### config.mk
export PLATFORM = ihp-sg13g2
export DESIGN_NAME = uart_tx_param_flat
export DESIGN_NICKNAME = d
export VERILOG_FILES = /design/src/rtl/uart_tx_param_if.sv /design/src/rtl/uart_tx_param.sv /design/src/flat_wrapper.sv
export SDC_FILE = /design/constraint.sdc
export NUM_CORES = 1
export LEC_CHECK = 0
export BUFFER_PORTS_ARGS = -buffer_cell sg13g2_buf_2
export CORE_MARGIN = 20
export CORE_UTILIZATION = 50
export DETAILED_ROUTE_END_ITERATION = 6
export PLACE_DENSITY_LB_ADDON = 0.15
export SLEW_MARGIN = 25
export SYNTH_ARGS = -nofsm -noshare
export SYNTH_HDL_FRONTEND = slang
export SYNTH_SLANG_ARGS = --single-unit
export TNS_END_PERCENT = 1
### constraint.sdc
create_clock -name clk_sis -period 3.6 [get_ports clk_sis]
set_input_delay 0.36 -clock clk_sis [delete_from_list [all_inputs] [get_ports clk_sis]]
set_output_delay 0.36 -clock clk_sis [all_outputs]
set_load 0.01 [all_outputs]
### src/rtl/uart_tx_param_if.sv
// Producer-side bus for uart_tx_param: write strobe, data word, per-frame
// options and the status returned to the producer.
interface uart_tx_param_if #(
  parameter int DATA_W     = 8,
  parameter int FIFO_DEPTH = 4
);
  logic [DATA_W-1:0]            data_in;
  logic                         load;
  logic                         two_stop;
  logic                         parity_odd;
  logic                         ready;
  logic                         busy;
  logic                         overflow;
  logic [$clog2(FIFO_DEPTH):0]  fifo_count;

  // Producer side.
  modport master (
    output data_in, load, two_stop, parity_odd,
    input  ready, busy, overflow, fifo_count
  );

  // Transmitter side.
  modport slave (
    input  data_in, load, two_stop, parity_odd,
    output ready, busy, overflow, fifo_count
  );
endinterface

### src/rtl/uart_tx_param.sv
// uart_tx_param: parametrised UART transmitter with TX FIFO.
// One system clock (clk_sis); an internal baud counter times every bit.
// Frame: start, DATA_W data bits LSB first, optional parity, one or two stops.
// Optional feature macro: UART_TX_PARITY_EN inserts the PARITY state
// between DATA and STOP; when undefined, parity_odd is ignored.
module uart_tx_param #(
  parameter int DATA_W       = 8,
  parameter int CLKS_PER_BIT = 16,
  parameter int FIFO_DEPTH   = 4
) (
  input  logic           clk_sis,
  input  logic           rst,
  uart_tx_param_if.slave bus,
  output logic           tx1
);

  localparam int CNT_W  = $clog2(CLKS_PER_BIT);
  localparam int IDX_W  = $clog2(DATA_W);
  localparam int PTR_W  = $clog2(FIFO_DEPTH);
  localparam int CNT_FW = PTR_W + 1;

  localparam logic [CNT_W-1:0]  BAUD_LAST  = CNT_W'(CLKS_PER_BIT - 1);
  localparam logic [IDX_W-1:0]  IDX_LAST   = IDX_W'(DATA_W - 1);
  localparam logic [CNT_FW-1:0] FULL_COUNT = CNT_FW'(FIFO_DEPTH);

`ifdef UART_TX_PARITY_EN
  typedef enum logic [2:0] {S_IDLE, S_START, S_DATA, S_PARITY, S_STOP} state_t;
`else
  typedef enum logic [2:0] {S_IDLE, S_START, S_DATA, S_STOP} state_t;
`endif

  // ---------------------------------------------------------------------
  // TX FIFO
  // ---------------------------------------------------------------------
  logic [DATA_W-1:0] mem [FIFO_DEPTH];
  logic [PTR_W-1:0]  wr_ptr;
  logic [PTR_W-1:0]  rd_ptr;
  logic [CNT_FW-1:0] count_q;
  logic [CNT_FW-1:0] count_d;
  logic              ready_q;
  logic              overflow_q;
  logic              push;
  logic              pop;
  logic              empty;

  // A full FIFO drops the write even if the frame engine pops this cycle,
  // because ready reflects the occupancy before the edge.
  assign push    = bus.load && ready_q;
  assign empty   = (count_q == '0);
  assign count_d = count_q + CNT_FW'(push) - CNT_FW'(pop);

  // Storage write port.
  // NOTE: the storage array has no reset; occupancy is tracked by the
  // pointers and count, so stale entries are never read.
  always_ff @(posedge clk_sis) begin
    if (push) begin
      mem[wr_ptr] <= bus.data_in;
    end
  end

  // Pointers, occupancy, registered ready and sticky overflow.
  // NOTE: state registers use non-blocking assignments so every register
  // samples the values from before the edge, independent of statement order.
  always_ff @(posedge clk_sis or negedge rst) begin
    if (!rst) begin
      wr_ptr     <= '0;
      rd_ptr     <= '0;
      count_q    <= '0;
      ready_q    <= 1'b1;
      overflow_q <= 1'b0;
    end else begin
      if (push) begin
        wr_ptr <= wr_ptr + 1'b1;
      end
      if (pop) begin
        rd_ptr <= rd_ptr + 1'b1;
      end
      count_q <= count_d;
      ready_q <= (count_d != FULL_COUNT);
      if (bus.load && !ready_q) begin
        overflow_q <= 1'b1;
      end
    end
  end

  // ---------------------------------------------------------------------
  // Frame engine
  // ---------------------------------------------------------------------
  state_t            state_q;
  state_t            state_d;
  logic [CNT_W-1:0]  baud_q;
  logic [IDX_W-1:0]  idx_q;
  logic [DATA_W-1:0] shreg_q;
  logic              two_stop_q;
  logic              tx_d;
  logic              bit_end;
`ifdef UART_TX_PARITY_EN
  logic              parity_q;
`endif

  // Last clock of the current bit period; never true while idle.
  assign bit_end = (state_q != S_IDLE) && (baud_q == BAUD_LAST);

  // Next state, FIFO pop and line value for the current state.
  // NOTE: every output of this block gets a default first so no path
  // leaves a variable unassigned, which would infer a latch.
  always_comb begin
    state_d = state_q;
    pop     = 1'b0;
    tx_d    = 1'b1;
    case (state_q)
      S_IDLE: begin
        if (!empty) begin
          pop     = 1'b1;
          state_d = S_START;
        end
      end
      S_START: begin
        tx_d = 1'b0;
        if (bit_end) begin
          state_d = S_DATA;
        end
      end
      S_DATA: begin
        tx_d = shreg_q[0];
        if (bit_end && (idx_q == IDX_LAST)) begin
`ifdef UART_TX_PARITY_EN
          state_d = S_PARITY;
`else
          state_d = S_STOP;
`endif
        end
      end
`ifdef UART_TX_PARITY_EN
      S_PARITY: begin
        tx_d = parity_q;
        if (bit_end) begin
          state_d = S_STOP;
        end
      end
`endif
      S_STOP: begin
        tx_d = 1'b1;
        // In STOP the bit index counts stop bits: done after one, or two
        // when the frame latched two_stop.
        if (bit_end && (!two_stop_q || idx_q[0])) begin
          if (!empty) begin
            pop     = 1'b1;
            state_d = S_START;
          end else begin
            state_d = S_IDLE;
          end
        end
      end
      default: begin
        state_d = S_IDLE;
      end
    endcase
  end

  // State, baud counter, bit index, frame options and the registered line.
  always_ff @(posedge clk_sis or negedge rst) begin
    if (!rst) begin
      state_q    <= S_IDLE;
      baud_q     <= '0;
      idx_q      <= '0;
      two_stop_q <= 1'b0;
      tx1        <= 1'b1;
    end else begin
      state_q <= state_d;
      tx1     <= tx_d;
      if ((state_q == S_IDLE) || bit_end) begin
        baud_q <= '0;
      end else begin
        baud_q <= baud_q + 1'b1;
      end
      if (state_d != state_q) begin
        idx_q <= '0;
      end else if (bit_end) begin
        idx_q <= idx_q + 1'b1;
      end
      if (pop) begin
        two_stop_q <= bus.two_stop;
      end
    end
  end

  // Data shifter and parity, loaded from the FIFO head on each pop.
  always_ff @(posedge clk_sis) begin
    if (pop) begin
      shreg_q <= mem[rd_ptr];
`ifdef UART_TX_PARITY_EN
      parity_q <= (^mem[rd_ptr]) ^ bus.parity_odd;
`endif
    end else if ((state_q == S_DATA) && bit_end) begin
      shreg_q <= shreg_q >> 1;
    end
  end

  // Producer-facing status.
  assign bus.ready      = ready_q;
  assign bus.busy       = (state_q != S_IDLE) || (count_q != '0);
  assign bus.overflow   = overflow_q;
  assign bus.fifo_count = count_q;

endmodule

### src/flat_wrapper.sv
// flat-port wrapper written by rule: the top's interface ports become plain ports
module uart_tx_param_flat 
#(
  parameter int DATA_W       = 8,
  parameter int CLKS_PER_BIT = 16,
  parameter int FIFO_DEPTH   = 4
)
  (clk_sis, rst, tx1, bus_data_in, bus_load, bus_two_stop, bus_parity_odd, bus_ready, bus_busy, bus_overflow, bus_fifo_count);
  uart_tx_param_if #(.DATA_W(DATA_W), .FIFO_DEPTH(FIFO_DEPTH)) bus_i ();
  input  logic clk_sis;
  input  logic rst;
  output logic tx1;
  input wire logic [$bits(bus_i.data_in)-1:0] bus_data_in;
  input wire logic [$bits(bus_i.load)-1:0] bus_load;
  input wire logic [$bits(bus_i.two_stop)-1:0] bus_two_stop;
  input wire logic [$bits(bus_i.parity_odd)-1:0] bus_parity_odd;
  output wire logic [$bits(bus_i.ready)-1:0] bus_ready;
  output wire logic [$bits(bus_i.busy)-1:0] bus_busy;
  output wire logic [$bits(bus_i.overflow)-1:0] bus_overflow;
  output wire logic [$bits(bus_i.fifo_count)-1:0] bus_fifo_count;
  assign bus_i.data_in = bus_data_in;
  assign bus_i.load = bus_load;
  assign bus_i.two_stop = bus_two_stop;
  assign bus_i.parity_odd = bus_parity_odd;
  assign bus_ready = bus_i.ready;
  assign bus_busy = bus_i.busy;
  assign bus_overflow = bus_i.overflow;
  assign bus_fifo_count = bus_i.fifo_count;
  uart_tx_param #(.DATA_W(DATA_W), .CLKS_PER_BIT(CLKS_PER_BIT), .FIFO_DEPTH(FIFO_DEPTH)) u_core (.clk_sis(clk_sis), .rst(rst), .bus(bus_i), .tx1(tx1));
endmodule
* Word-level counts from Yosys, hierarchy flattened *
Memories as Yosys holds them, arrays and structs flattened.
Cells that the tools add are included.

word-level totals
  register bits = 29
  bits in writable memories = 32
  output and inout port bits = 7
  memories = 1
  input bits = 13
  logic and storage cells = 59

operators by class
  muxes and demuxes = 17
  equal/unequal tests = 7
  reductions and logical operators = 17
  add/sub/neg operators = 6

memory list
  name        depth  bits a word  rd ports  clocked after memory_dff  write ports  line                 RTL
  u_core.mem  4      8            1         0                         1            uart_tx_param.sv:35  logic [DATA_W-1:0] mem [FIFO_DEPTH];

operators with widths
  operator                                        number
  two-way mux 3 bit                               6
  two-way mux 8 bit                               2
  one-hot mux 3 bit (4 select lines)              1
  == test 3 x 2 -> 1 bit (second input constant)  2
  logical AND 1 bit                               6
  logical NOT 3 bit                               2
  nonzero test 3 bit                              2
  two-way mux 1 bit                               5
  adder 2 x 1 -> 2 bit (second input constant)    2
  adder 4 x 1 -> 4 bit (second input constant)    1
  == test 4 bit (second input constant)           1
  two-way mux 4 bit                               1
  one-hot mux 1 bit (2 select lines)              2
  nonzero test 2 bit                              2
  adder 3 x 1 -> 3 bit                            1
  adder 3 x 1 -> 3 bit (second input constant)    1
  == test 3 x 1 -> 1 bit (second input constant)  1
  == test 3 bit (second input constant)           1
  logical OR 1 bit                                3
  inequality test 3 bit                           1
  inequality test 3 bit (second input constant)   1
  subtractor 3 x 1 -> 3 bit                       1
  logical NOT 1 bit                               2

* Depth between registers and ports, before layout *
Gate-level depths: netlist (run 1).

  depth in word-level cells = 7
  gate-level depth with buffers = 7
  mapped depth without buffers = 5

* Worst setup path before layout (run 1) *
Ideal clock, no wire load.

  path kind = flip-flop to flip-flop
  from = register u_core.baud_q[0]
  to = register u_core.two_stop_q
  library setup time = 0.123 ns
  arrival = 1.127 ns
  setup slack = 2.350 ns
  cell stages (with the launch flop) = 6
  required time = 3.477 ns
  path buffers = 1
  clock period less this slack = 1.250 ns
  cell sequence = dfrbpq_1 > and4_1 > buf_8 > nand4_1 > a21oi_1 > mux2_2

between the ends
  longest elaborated chain between the ends = 5

ends and longest elaborated chain
  what                                line                  RTL
  start, declared                     uart_tx_param.sv:91   logic [CNT_W-1:0] baud_q;
  start signal, assigned              uart_tx_param.sv:175  baud_q <= baud_q + 1'b1;
  == test 4 bit                       uart_tx_param.sv:102  assign bit_end = (state_q != S_IDLE) && (baud_q == BAUD_LAST);
  logical AND 1 bit                   uart_tx_param.sv:102
  logical AND 1 bit                   uart_tx_param.sv:146  if (bit_end && (!two_stop_q || idx_q[0])) begin
  two-way mux 1 bit                   uart_tx_param.sv:146
  one-hot mux 1 bit (2 select lines)  uart_tx_param.sv:111  case (state_q)
  end signal, assigned                uart_tx_param.sv:183  two_stop_q <= bus.two_stop;
  end, declared                       uart_tx_param.sv:94   logic two_stop_q;

No other way between the ends.
A chain may end at the register's enable or synchronous reset.

* Worst setup path in the final report (run 1) *
  from = register u_core.count_q[0], in the netlist u_core.bus.fifo_count[0]
  to = output port bus_busy

between the ends
  longest elaborated chain between the ends = 2

ends and longest elaborated chain
  what                    line                  RTL
  start, declared         uart_tx_param.sv:38   logic [CNT_FW-1:0] count_q;
  start signal, assigned  uart_tx_param.sv:78   count_q <= count_d;
  nonzero test 3 bit      uart_tx_param.sv:202  assign bus.busy = (state_q != S_IDLE) || (count_q != '0);
  logical OR 1 bit        uart_tx_param.sv:202
  end, declared           flat_wrapper.sv:18    output wire logic [$bits(bus_i.busy)-1:0] bus_busy;

No other way between the ends.

==> results of run 1 <==
-- sequential cells by signal (all words and copies together), names as in the netlist --
register,count
u_core.mem,32
u_core.bus.overflow,1
u_core.bus.fifo_count,3
u_core.rd_ptr,2
u_core.bus.ready,1
u_core.wr_ptr,2
u_core.state_q,2
u_core.tx1,1
u_core.idx_q,3
u_core.shreg_q,8
u_core.baud_q,4
u_core.two_stop_q,1
-- cell usage in the layout, fill, tap and decap left out, types with 3 or more instances in the layout --
| cell | count |
|---|---|
| a21oi_1 | 5 |
| a22oi_1 | 4 |
| and2_1 | 3 |
| buf_1 | 7 |
| buf_2 | 18 |
| buf_8 | 16 |
| dfrbpq_1 | 60 |
| inv_1 | 11 |
| mux2_1 | 40 |
| mux4_1 | 8 |
| nand2_1 | 16 |
| nand3_1 | 15 |
| nand4_1 | 4 |
| nor2_1 | 11 |
| nor2b_1 | 3 |
| nor3_1 | 4 |
| o21ai_1 | 7 |
| tiehi | 40 |
| xnor2_1 | 8 |
| xor2_1 | 3 |
-- synthesized netlist by cell type --
library cell / instances
a21o_1: 2
a21oi_1: 5
a22oi_1: 4
and2_1: 3
and4_1: 2
buf_1: 2
buf_4: 2
buf_8: 1
dfrbpq_1: 60
inv_1: 7
mux2_1: 40
mux2_2: 1
mux4_1: 8
nand2_1: 16
nand2b_1: 2
nand3_1: 15
nand4_1: 4
nor2_1: 11
nor2_2: 2
nor2b_1: 3
nor3_1: 4
nor3_2: 2
o21ai_1: 7
or4_1: 1
tiehi: 1
xnor2_1: 8
xor2_1: 3
-- routing by layer --
| layer | wire length (µm) | GRT usage | vias to the layer above |
|---|---|---|---|
| Metal4 | 15 | 0 | 0 |
| Metal5 | 0 | 0 | - |
| Metal3 | 3120 | 0.0925 | 6 |
| Metal2 | 3860 | 0.132 | 725 |
| Metal1 | - | - | 950 |
-- power by group --
part	total [W]	internal (W)	switching [W]
registers	0.00150	0.00135	0.000146
clock network	0.000522	0.000337	0.000185
logic	0.000609	0.000369	0.000241
total	0.00263	0.00206	0.000571
-- worst max-delay path, delay by kind of cell (launching register included) --
kind	cells	cell delay (ps)
AND/OR/NAND/NOR	2	440
flip-flops	1	240
buffers and inverters	1	100
-- kinds of logic (layout without fill, tap and decap cells) --
group / Yosys count / after routing / synth area share
other cells: 1 / 40 / 0.00145
mux: 49 / 49 / 0.209
flops: 60 / 60 / 0.585
simple gates: 65 / 65 / 0.116
xor+xnor: 11 / 11 / 0.0318
buf+inv: 12 / 53 / 0.0210
compound gates: 18 / 18 / 0.0354
-- how the worst min path moves through the flow --
| stage | endpoint | slack, ps |
|---|---|---|
| detailed placement | u_core.tx1$_DFF_PN1_ | 280 |
| floorplan | u_core.tx1$_DFF_PN1_ | 260 |
| global placement | u_core.bus.overflow$_DFFE_PN0P_ | 270 |
| global route | u_core.bus.overflow$_DFFE_PN0P_ | 210 |
| finish | u_core.two_stop_q$_DFFE_PN0P_ | 240 |
| CTS | u_core.bus.overflow$_DFFE_PN0P_ | 230 |
-- area by class of cell --
class	count	share of cell area
flip-flops and latches	60	0.501
multi-input cells	143	0.336
clock buffers	17	0.0668
tie cells	40	0.0495
repair buffers	25	0.0365
inverters	7	0.00650
clock inverters	4	0.00371
-- stage by stage --
step / utilization / hold slack (ps) / setup WS, ps / area, µm²
2_1_floorplan: - / 258 / 2350 / 5310
3_3_place_gp: 0.578 / 271 / 2130 / 5450
3_5_place_dp: 0.578 / 280 / 2110 / 5450
4_1_cts: 0.622 / 228 / 2120 / 5870
5_1_grt: 0.622 / 212 / 2000 / 5870
6_report: 0.622 / 235 / 2130 / 5870
==> impl_metrics.py, run 1 <==
metrics = {
    "placed_design": {
        "place.gp.congestion": 0.471,
        "dp_hpwl_um": 5140,
        "portBuffers": 18,
        "place_inst": 275,
    },
    "global_routing": {
        "grt_pass1_wl_um": 11600,
        "grt_max_degree": 17,
        "grt_usage": 0.0550,
        "grt_pass1_vias": 1927,
        "antenna_found_initial": 0,
        "overflow": 0,
    },
    "floorplan": {
        "die_w_um": 140,
        "tap_cells": 0,
        "design.core.area_um2": 9430,
        "io_pins": 20,
        "die_h_um": 140,
        "rows": 25,
        "dieArea_um2": 19700,
        "start_util": 0.532,
    },
    "detailed_routing": {
        "drt-total-wl_um": 6990,
        "drc": 0,
        "vias": 1681,
        "postRouteAntennaNets": 0,
        "viasPerCell": 5.68,
        "firstDrtPassIters": 4,
        "drtIter0Drc": 46,
        "wl_per_cell_um": 23.6,
    },
    "critical_path": {
        "required_ps": 3240,
        "path_max_fanout": 8,
        "crit_chain": "nor3_1 -> nand2_1 -> buf_2",
        "cp-end-kind": "primary output",
        "crit_slowest_cell": "nor3_1",
        "reg2reg_from": "u_core.baud_q[0]$_DFF_PN0_",
        "cp-endpoint": "bus_busy",
        "r2r-end": "u_core.two_stop_q$_DFFE_PN0P_",
        "crit_type": "reg -> out",
        "r2r_cells": 4,
        "startpoint": "u_core.bus.fifo_count[0]$_DFF_PN0_",
        "worstPathArrival_ps": 1110,
        "startpoint_type": "flop",
        "cp_slowest_stage_delay_ps": 330,
        "r2r_slack_ps": 2150,
    },
    "sta": {
        "fin_tns_setup_ps": 0,
        "hold_viol": 0,
        "setup_viol": 0,
        "slew_headroom": 0.823,
        "post-route-min-period_ps": 1470,
        "rsz0062_at_grt": "false",
        "drv_fanout": 1,
        "fmax_mhz": 679,
        "slew_violations": 0,
        "final.period_utilization": 0.409,
        "worst_pin_slew_ps": 444,
        "fin_skew_ps": 2.29,
    },
    "min_path": {
        "hold_class": "in -> reg",
        "min_from": "bus_two_stop",
        "hold_depth": 2,
    },
    "power_and_ir_drop": {
        "peakVddDrop_v": 0.00791,
        "power_density_nw_per_um2": 448,
        "power_leakage_nw": 258,
        "power.total_w": 0.00263,
    },
    "clock_network": {
        "clockRootBuffer": "buf_4",
        "postCtsSetupRepairBufs": 0,
        "numCtsBuffers": 17,
        "cts_tree": "done",
        "clk_latency_ps": 330,
        "cts_buffer_depth": 2,
        "cts_hold_buf": 0,
        "clkTransAtPathRegs_ps": 30,
        "cts_resized": 0,
        "clock_sinks": 60,
        "htree_levels": 4,
    },
    "synth": {
        "synth_cells": 216,
        "synthTopCellsByArea": "dfrbpq_1 59%, mux2_1 14%, mux4_1 6.1%, nand3_1 2.7%, nand2_1 2.3%",
        "synth-seq-area-share": 0.585,
        "synth_warnings": 1,
        "yosys_register_bits": 60,
        "synth_top_area_frac": 0.585,
        "synth_area_per_cell_um2": 23.3,
        "yosys.area.top_type": "dfrbpq_1",
        "syn_area_um2": 5020,
        "ys_types": 27,
    },
    "run": {
        "maxCapViolations": 0,
    },
    "status": {
        "violations": "max-fanout violations",
        "outcome": "complete, but fails checks",
    },
    "final_layout": {
        "multi_input_area_um2": 1970,
        "final_cells": 296,
        "drive_above_1_share": 0.135,
        "areaGrowthSynthToFinish_pct": 16.8,
        "nFillCells": 473,
        "diodes": 0,
        "ff_latch_area_um2": 2940,
        "nNetsFinal": 307,
    },
}
Power figures use the tool's default switching activity.
==> inputs of run 2 (changes only) <==
Clock period 3.6 ns to 1.3 ns, I/O delays scaled along.
==> impl_metrics.py, run 2 (synthesized netlist as in run 1, its figures left out) <==
metrics = {
    "final_layout": {
        "reg_top3": "u_core.mem (32), u_core.shreg_q (8), u_core.baud_q (4)",
        "diodes": 0,
        "final_area_um2": 6090,
        "nNetsFinal": 326,
        "drive_above_1_share": 0.146,
        "layout_commonest_cell": "dfrbpq_1",
        "largest_reg_flops": 32,
        "final_cells": 315,
        "nFillCells": 457,
        "ff_latch_area_um2": 2940,
        "regMostFlops": "u_core.mem",
        "areaGrowthSynthToFinish_pct": 21.2,
        "layout_common_cells": "60 x dfrbpq_1, 40 x mux2_1, 40 x tiehi",
        "multi_input_area_um2": 1980,
    },
    "sta": {
        "worst_hold_slack_ps": 23.9,
        "slew_headroom": 0.883,
        "setup_viol": 0,
        "rsz0062_at_grt": "false",
        "fmax_mhz": 828,
        "fin_tns_setup_ps": 0,
        "worst_pin_slew_ps": 293,
        "slew_violations": 0,
        "hold_viol": 0,
        "fin_skew_ps": 2.48,
        "drv_fanout": 1,
        "post-route-min-period_ps": 1210,
        "final.period_utilization": 0.929,
    },
    "detailed_routing": {
        "vias": 1765,
        "wl_per_cell_um": 22.5,
        "postRouteAntennaNets": 0,
        "drc": 0,
        "drt-total-wl_um": 7070,
        "route.metal3.wl_um": 3180,
        "firstDrtPassIters": 4,
        "metal4_length_um": 85,
        "viasPerCell": 5.60,
        "drtIter0Drc": 76,
        "wl_metal2_um": 3810,
    },
    "clock_network": {
        "clk_latency_ps": 320,
        "clkTransAtPathRegs_ps": 30,
        "clock_sinks": 60,
        "cts_buffer_depth": 2,
        "htree_levels": 4,
        "numCtsBuffers": 17,
        "clockRootBuffer": "buf_4",
        "cts_tree": "done",
    },
    "global_routing": {
        "grt_usage": 0.0551,
        "grt_max_degree": 17,
        "grt_pass1_vias": 1984,
        "overflow": 0,
        "antenna_found_initial": 0,
        "grt_pass1_wl_um": 11800,
    },
    "power_and_ir_drop": {
        "switching_share": 0.218,
        "power_density_nw_per_um2": 1210,
        "power.total_w": 0.00736,
        "seq_power_share": 0.562,
        "power_leakage_nw": 249,
        "pwr-share-comb": 0.241,
        "power_switching_w": 0.00161,
        "peakVddDrop_v": 0.00739,
        "p_int_w": 0.00576,
        "power_frac_clock": 0.196,
    },
    "placed_design": {
        "portBuffers": 18,
        "place_inst": 287,
        "placement.cell_area_um2": 5560,
        "place.gp.congestion": 0.471,
        "dp_hpwl_um": 5260,
    },
    "floorplan": {
        "rows": 25,
        "io_pins": 20,
        "die_w_um": 140,
        "dieArea_um2": 19700,
        "design.core.area_um2": 9430,
        "die_h_um": 140,
        "start_util": 0.532,
        "tap_cells": 0,
    },
    "critical_path": {
        "startpoint_type": "flop",
        "crit_type": "reg -> reg",
        "path_max_fanout": 5,
        "r2r_slack_ps": 90,
        "cp-end-kind": "flop",
        "required_ps": 1500,
        "worstPathArrival_ps": 1410,
    },
    "status": {
        "outcome": "complete, but fails checks",
        "violations": "max-fanout violations",
    },
    "run": {
        "maxCapViolations": 0,
    },
    "min_path": {
        "hold_class": "in -> reg",
    },
}
-- run 2: cell types whose count changed in the layout (fill, tap and decap cells not counted), sizes merged --
cell / previous run / this run
dlygate4sd3: 0 / 6
buf: 42 / 55
-- run 2: power groups by stage --
stage | sequential, W | clock [W] | combinational (W)
floorplan | 0.00403 | 0 | 0.00142
global placement | 0.00415 | 0 | 0.00174
detailed placement | 0.00418 | 0 | 0.00177
CTS | 0.00415 | 0.00147 | 0.00179
global route | 0.00421 | 0.00154 | 0.00197
finish | 0.00414 | 0.00145 | 0.00178
-- run 2: worst paths after layout --
check                                                 from                            endpoint  cells past startpoint
max reg2reg                     u_core.baud_q[2]$_DFF_PN0_          u_core.bus.ready$_DFF_PN1_                      7
min in group asynchronous                              rst  u_core.bus.fifo_count[1]$_DFF_PN0_                      1
min                                         bus_data_in[0]          u_core.mem[3][0]$_DFFE_PP_                      2
max                             u_core.baud_q[2]$_DFF_PN0_          u_core.bus.ready$_DFF_PN1_                      7
min reg2reg                u_core.bus.overflow$_DFFE_PN0P_     u_core.bus.overflow$_DFFE_PN0P_                      1
max in group asynchronous                              rst         u_core.idx_q[2]$_DFFE_PN0P_                      2
-- run 2: final cells by class --
cell class                      instances  share of cell area
Clock buffer                           17              0.0644
Clock inverter                          4             0.00358
Inverter                                7             0.00626
Multi-Input combinational cell        143               0.325
Sequential cell                        60               0.483
Tie cell                               40              0.0477
Timing Repair Buffer                   44              0.0704
-- run 2: critical path, stage by stage (launching register included) --
cell and delay [ps]:
dfrbpq_1 210, and4_2 230, nand4_1 160, buf_1 110
buf_1 90, a21oi_1 110, nand3_1 100, nand3_1 70
-- run 2: repair_timing --
| action | CTS | global route |
|---|---|---|
| setup buffers | 0 | 1 |
| hold buffers | 2 | 4 |
| gates resized for setup | 0 | 3 |
| endpoints found under the setup margin | 0 | 10 |
| hold endpoints to repair | 2 | 8 |
-- run 2: layer usage --
| layer | GRT usage | part of all wire | vias up |
|---|---|---|---|
| Metal4 | 0 | 0.012 | 0 |
| Metal3 | 0.0913 | 0.45 | 14 |
| Metal5 | 0 | 0 | - |
| Metal1 | - | - | 988 |
| Metal2 | 0.134 | 0.54 | 763 |
-- run 2: stage by stage --
stage	setup slack, ps	utilization
6_report	92.3	0.645
5_1_grt	5.18	0.645
4_1_cts	39.6	0.637
3_5_place_dp	59.4	0.589
3_3_place_gp	95.7	0.589
2_1_floorplan	50.4	-
==> inputs of run 3 (changes only) <==
Settings changed: CORE_MARGIN 20 to 25.
Clock period 1.3 ns to 1.2 ns, I/O delays scaled along.
==> impl_metrics.py, run 3 (synthesized netlist as in run 1, its figures left out) <==
metrics = {
    "status": {
        "outcome": "complete, but fails checks",
        "violations": "max-fanout violations",
    },
    "clock_network": {
        "htree_levels": 4,
        "cts_buffer_depth": 2,
        "clockRootBuffer": "buf_4",
        "numCtsBuffers": 17,
        "clk_latency_ps": 330,
        "cts_tree": "done",
        "clkTransAtPathRegs_ps": 30,
        "clock_sinks": 60,
    },
    "floorplan": {
        "io_pins": 20,
        "rows": 26,
        "tap_cells": 0,
        "start_util": 0.514,
        "dieArea_um2": 22600,
        "design.core.area_um2": 9770,
        "die_h_um": 150,
        "die_w_um": 150,
    },
    "min_path": {
        "min_from": "u_core.shreg_q[0]$_DFFE_PP_",
        "holdPathEnd": "u_core.tx1$_DFF_PN1_",
        "hold_class": "reg -> reg",
        "hold_depth": 1,
    },
    "detailed_routing": {
        "firstDrtPassIters": 4,
        "wl_metal2_um": 4040,
        "route.metal3.wl_um": 2960,
        "metal4_length_um": 84,
        "viasPerCell": 5.53,
        "wl_per_cell_um": 21.7,
        "drtIter0Drc": 83,
        "vias": 1809,
        "drt-total-wl_um": 7090,
        "drc": 0,
        "postRouteAntennaNets": 0,
    },
    "critical_path": {
        "cp_slowest_stage_delay_ps": 210,
        "startpoint_type": "flop",
        "r2r-end": "u_core.two_stop_q$_DFFE_PN0P_",
        "required_ps": 1410,
        "crit_chain": "and4_1 -> nand4_1 -> buf_2 -> a21oi_2 -> mux2_2",
        "r2r_slack_ps": 60,
        "path_max_fanout": 5,
        "r2r_cells": 5,
        "crit_type": "reg -> reg",
        "worstPathArrival_ps": 1350,
        "cp-end-kind": "flop",
        "crit_slowest_cell": "mux2_2",
        "reg2reg_from": "u_core.baud_q[1]$_DFF_PN0_",
    },
    "placed_design": {
        "placement.cell_area_um2": 5600,
        "dp_hpwl_um": 5190,
        "portBuffers": 18,
        "place.gp.congestion": 0.482,
    },
    "global_routing": {
        "grt_pass1_vias": 1940,
        "grt_usage": 0.0475,
        "antenna_found_initial": 0,
        "grt_max_degree": 17,
        "overflow": 0,
        "grt_pass1_wl_um": 11300,
    },
    "power_and_ir_drop": {
        "peakVddDrop_v": 0.00731,
        "power.total_w": 0.00801,
        "power_leakage_nw": 265,
        "power_density_nw_per_um2": 1280,
    },
    "final_layout": {
        "nFillCells": 466,
        "nNetsFinal": 338,
        "layout_common_cells": "58 x dfrbpq_1, 40 x mux2_1, 40 x tiehi",
        "regMostFlops": "u_core.mem",
        "layout_commonest_cell": "dfrbpq_1",
        "drive_above_1_share": 0.168,
        "reg_top3": "u_core.mem (32), u_core.shreg_q (8), u_core.baud_q (4)",
        "multi_input_area_um2": 1990,
        "ff_latch_area_um2": 2940,
        "diodes": 0,
        "largest_reg_flops": 32,
        "final_area_um2": 6230,
        "areaGrowthSynthToFinish_pct": 24.1,
    },
    "sta": {
        "drv_fanout": 1,
        "slew_violations": 0,
        "hold_viol": 0,
        "worst_hold_slack_ps": 283,
        "setup_viol": 0,
        "slew_headroom": 0.922,
        "fin_skew_ps": 2.87,
        "post-route-min-period_ps": 1140,
        "fmax_mhz": 880,
        "final.period_utilization": 0.947,
        "worst_pin_slew_ps": 196,
        "rsz0062_at_grt": "true",
    },
    "run": {
        "maxCapViolations": 0,
    },
}
[run 3: changes by cell type in the layout (fill, tap and decap cells not counted), sizes merged]
cell and change:
dlygate4sd3 +5, buf +7
[run 3: worst max path at each step]
| stage | startpoint | end | depth (start not counted) |
|---|---|---|---|
| after floorplan | u_core.baud_q[0]$_DFF_PN0_ | u_core.shreg_q[0]$_DFFE_PP_ | 6 |
| after global placement | u_core.baud_q[3]$_DFF_PN0_ | u_core.two_stop_q$_DFFE_PN0P_ | 5 |
| after detailed placement | u_core.baud_q[3]$_DFF_PN0_ | u_core.two_stop_q$_DFFE_PN0P_ | 5 |
| after CTS | u_core.baud_q[3]$_DFF_PN0_ | u_core.two_stop_q$_DFFE_PN0P_ | 5 |
| after global routing | u_core.baud_q[1]$_DFF_PN0_ | u_core.bus.ready$_DFF_PN1_ | 7 |
| final | u_core.baud_q[1]$_DFF_PN0_ | u_core.two_stop_q$_DFFE_PN0P_ | 5 |
[run 3: power by group]
group          total [W]  internal (W)  switching [W]
logic            0.00199       0.00120       0.000793
registers        0.00445       0.00405       0.000392
clock network    0.00157       0.00101       0.000554
[run 3: timing repair]
item,4_1_cts,5_1_grt
setup buffers,0,2
setup endpoints to repair,2,12
gates resized for setup,1,6
cloned,0,0
endpoints found under the hold margin,20,3
pin swaps,1,3
hold buffers,10,1
[run 3: routing by layer]
| metal | vias to the layer above | GRT usage | share of wire |
|---|---|---|---|
| Metal1 | 1015 | - | - |
| Metal2 | 777 | 0.122 | 0.57 |
| Metal3 | 17 | 0.0738 | 0.42 |
| Metal4 | 0 | 0 | 0.012 |
| Metal5 | - | 0 | 0 |
[run 3: metrics by stage]
stage	setup TNS, ps	utilization	setup slack [ps]	instances
2_1_floorplan	-237	-	-45.4	255
6_report	0	0.638	63.2	327
3_5_place_dp	0	0.573	2.13	293
5_1_grt	-12.1	0.638	-9.95	327
4_1_cts	0	0.633	0.0886	324
3_3_place_gp	0	0.573	41.2	293
[run 3: worst max-delay path: cells and delay by family, from the launching register on]
family	cells	cell delay [ps]
muxes	1	210
buffers and inverters	1	130
DFF	1	180
and+or+nand+nor	2	350
AOI/OAI and AO/OA	1	150
[run 3: final cells by class]
class,count,area share
tie cells,40,0.0466
inverters,7,0.00611
repair buffers,56,0.0902
multi-input cells,143,0.319
clock buffers,17,0.0629
clock inverters,4,0.00349
flip-flops and latches,60,0.472
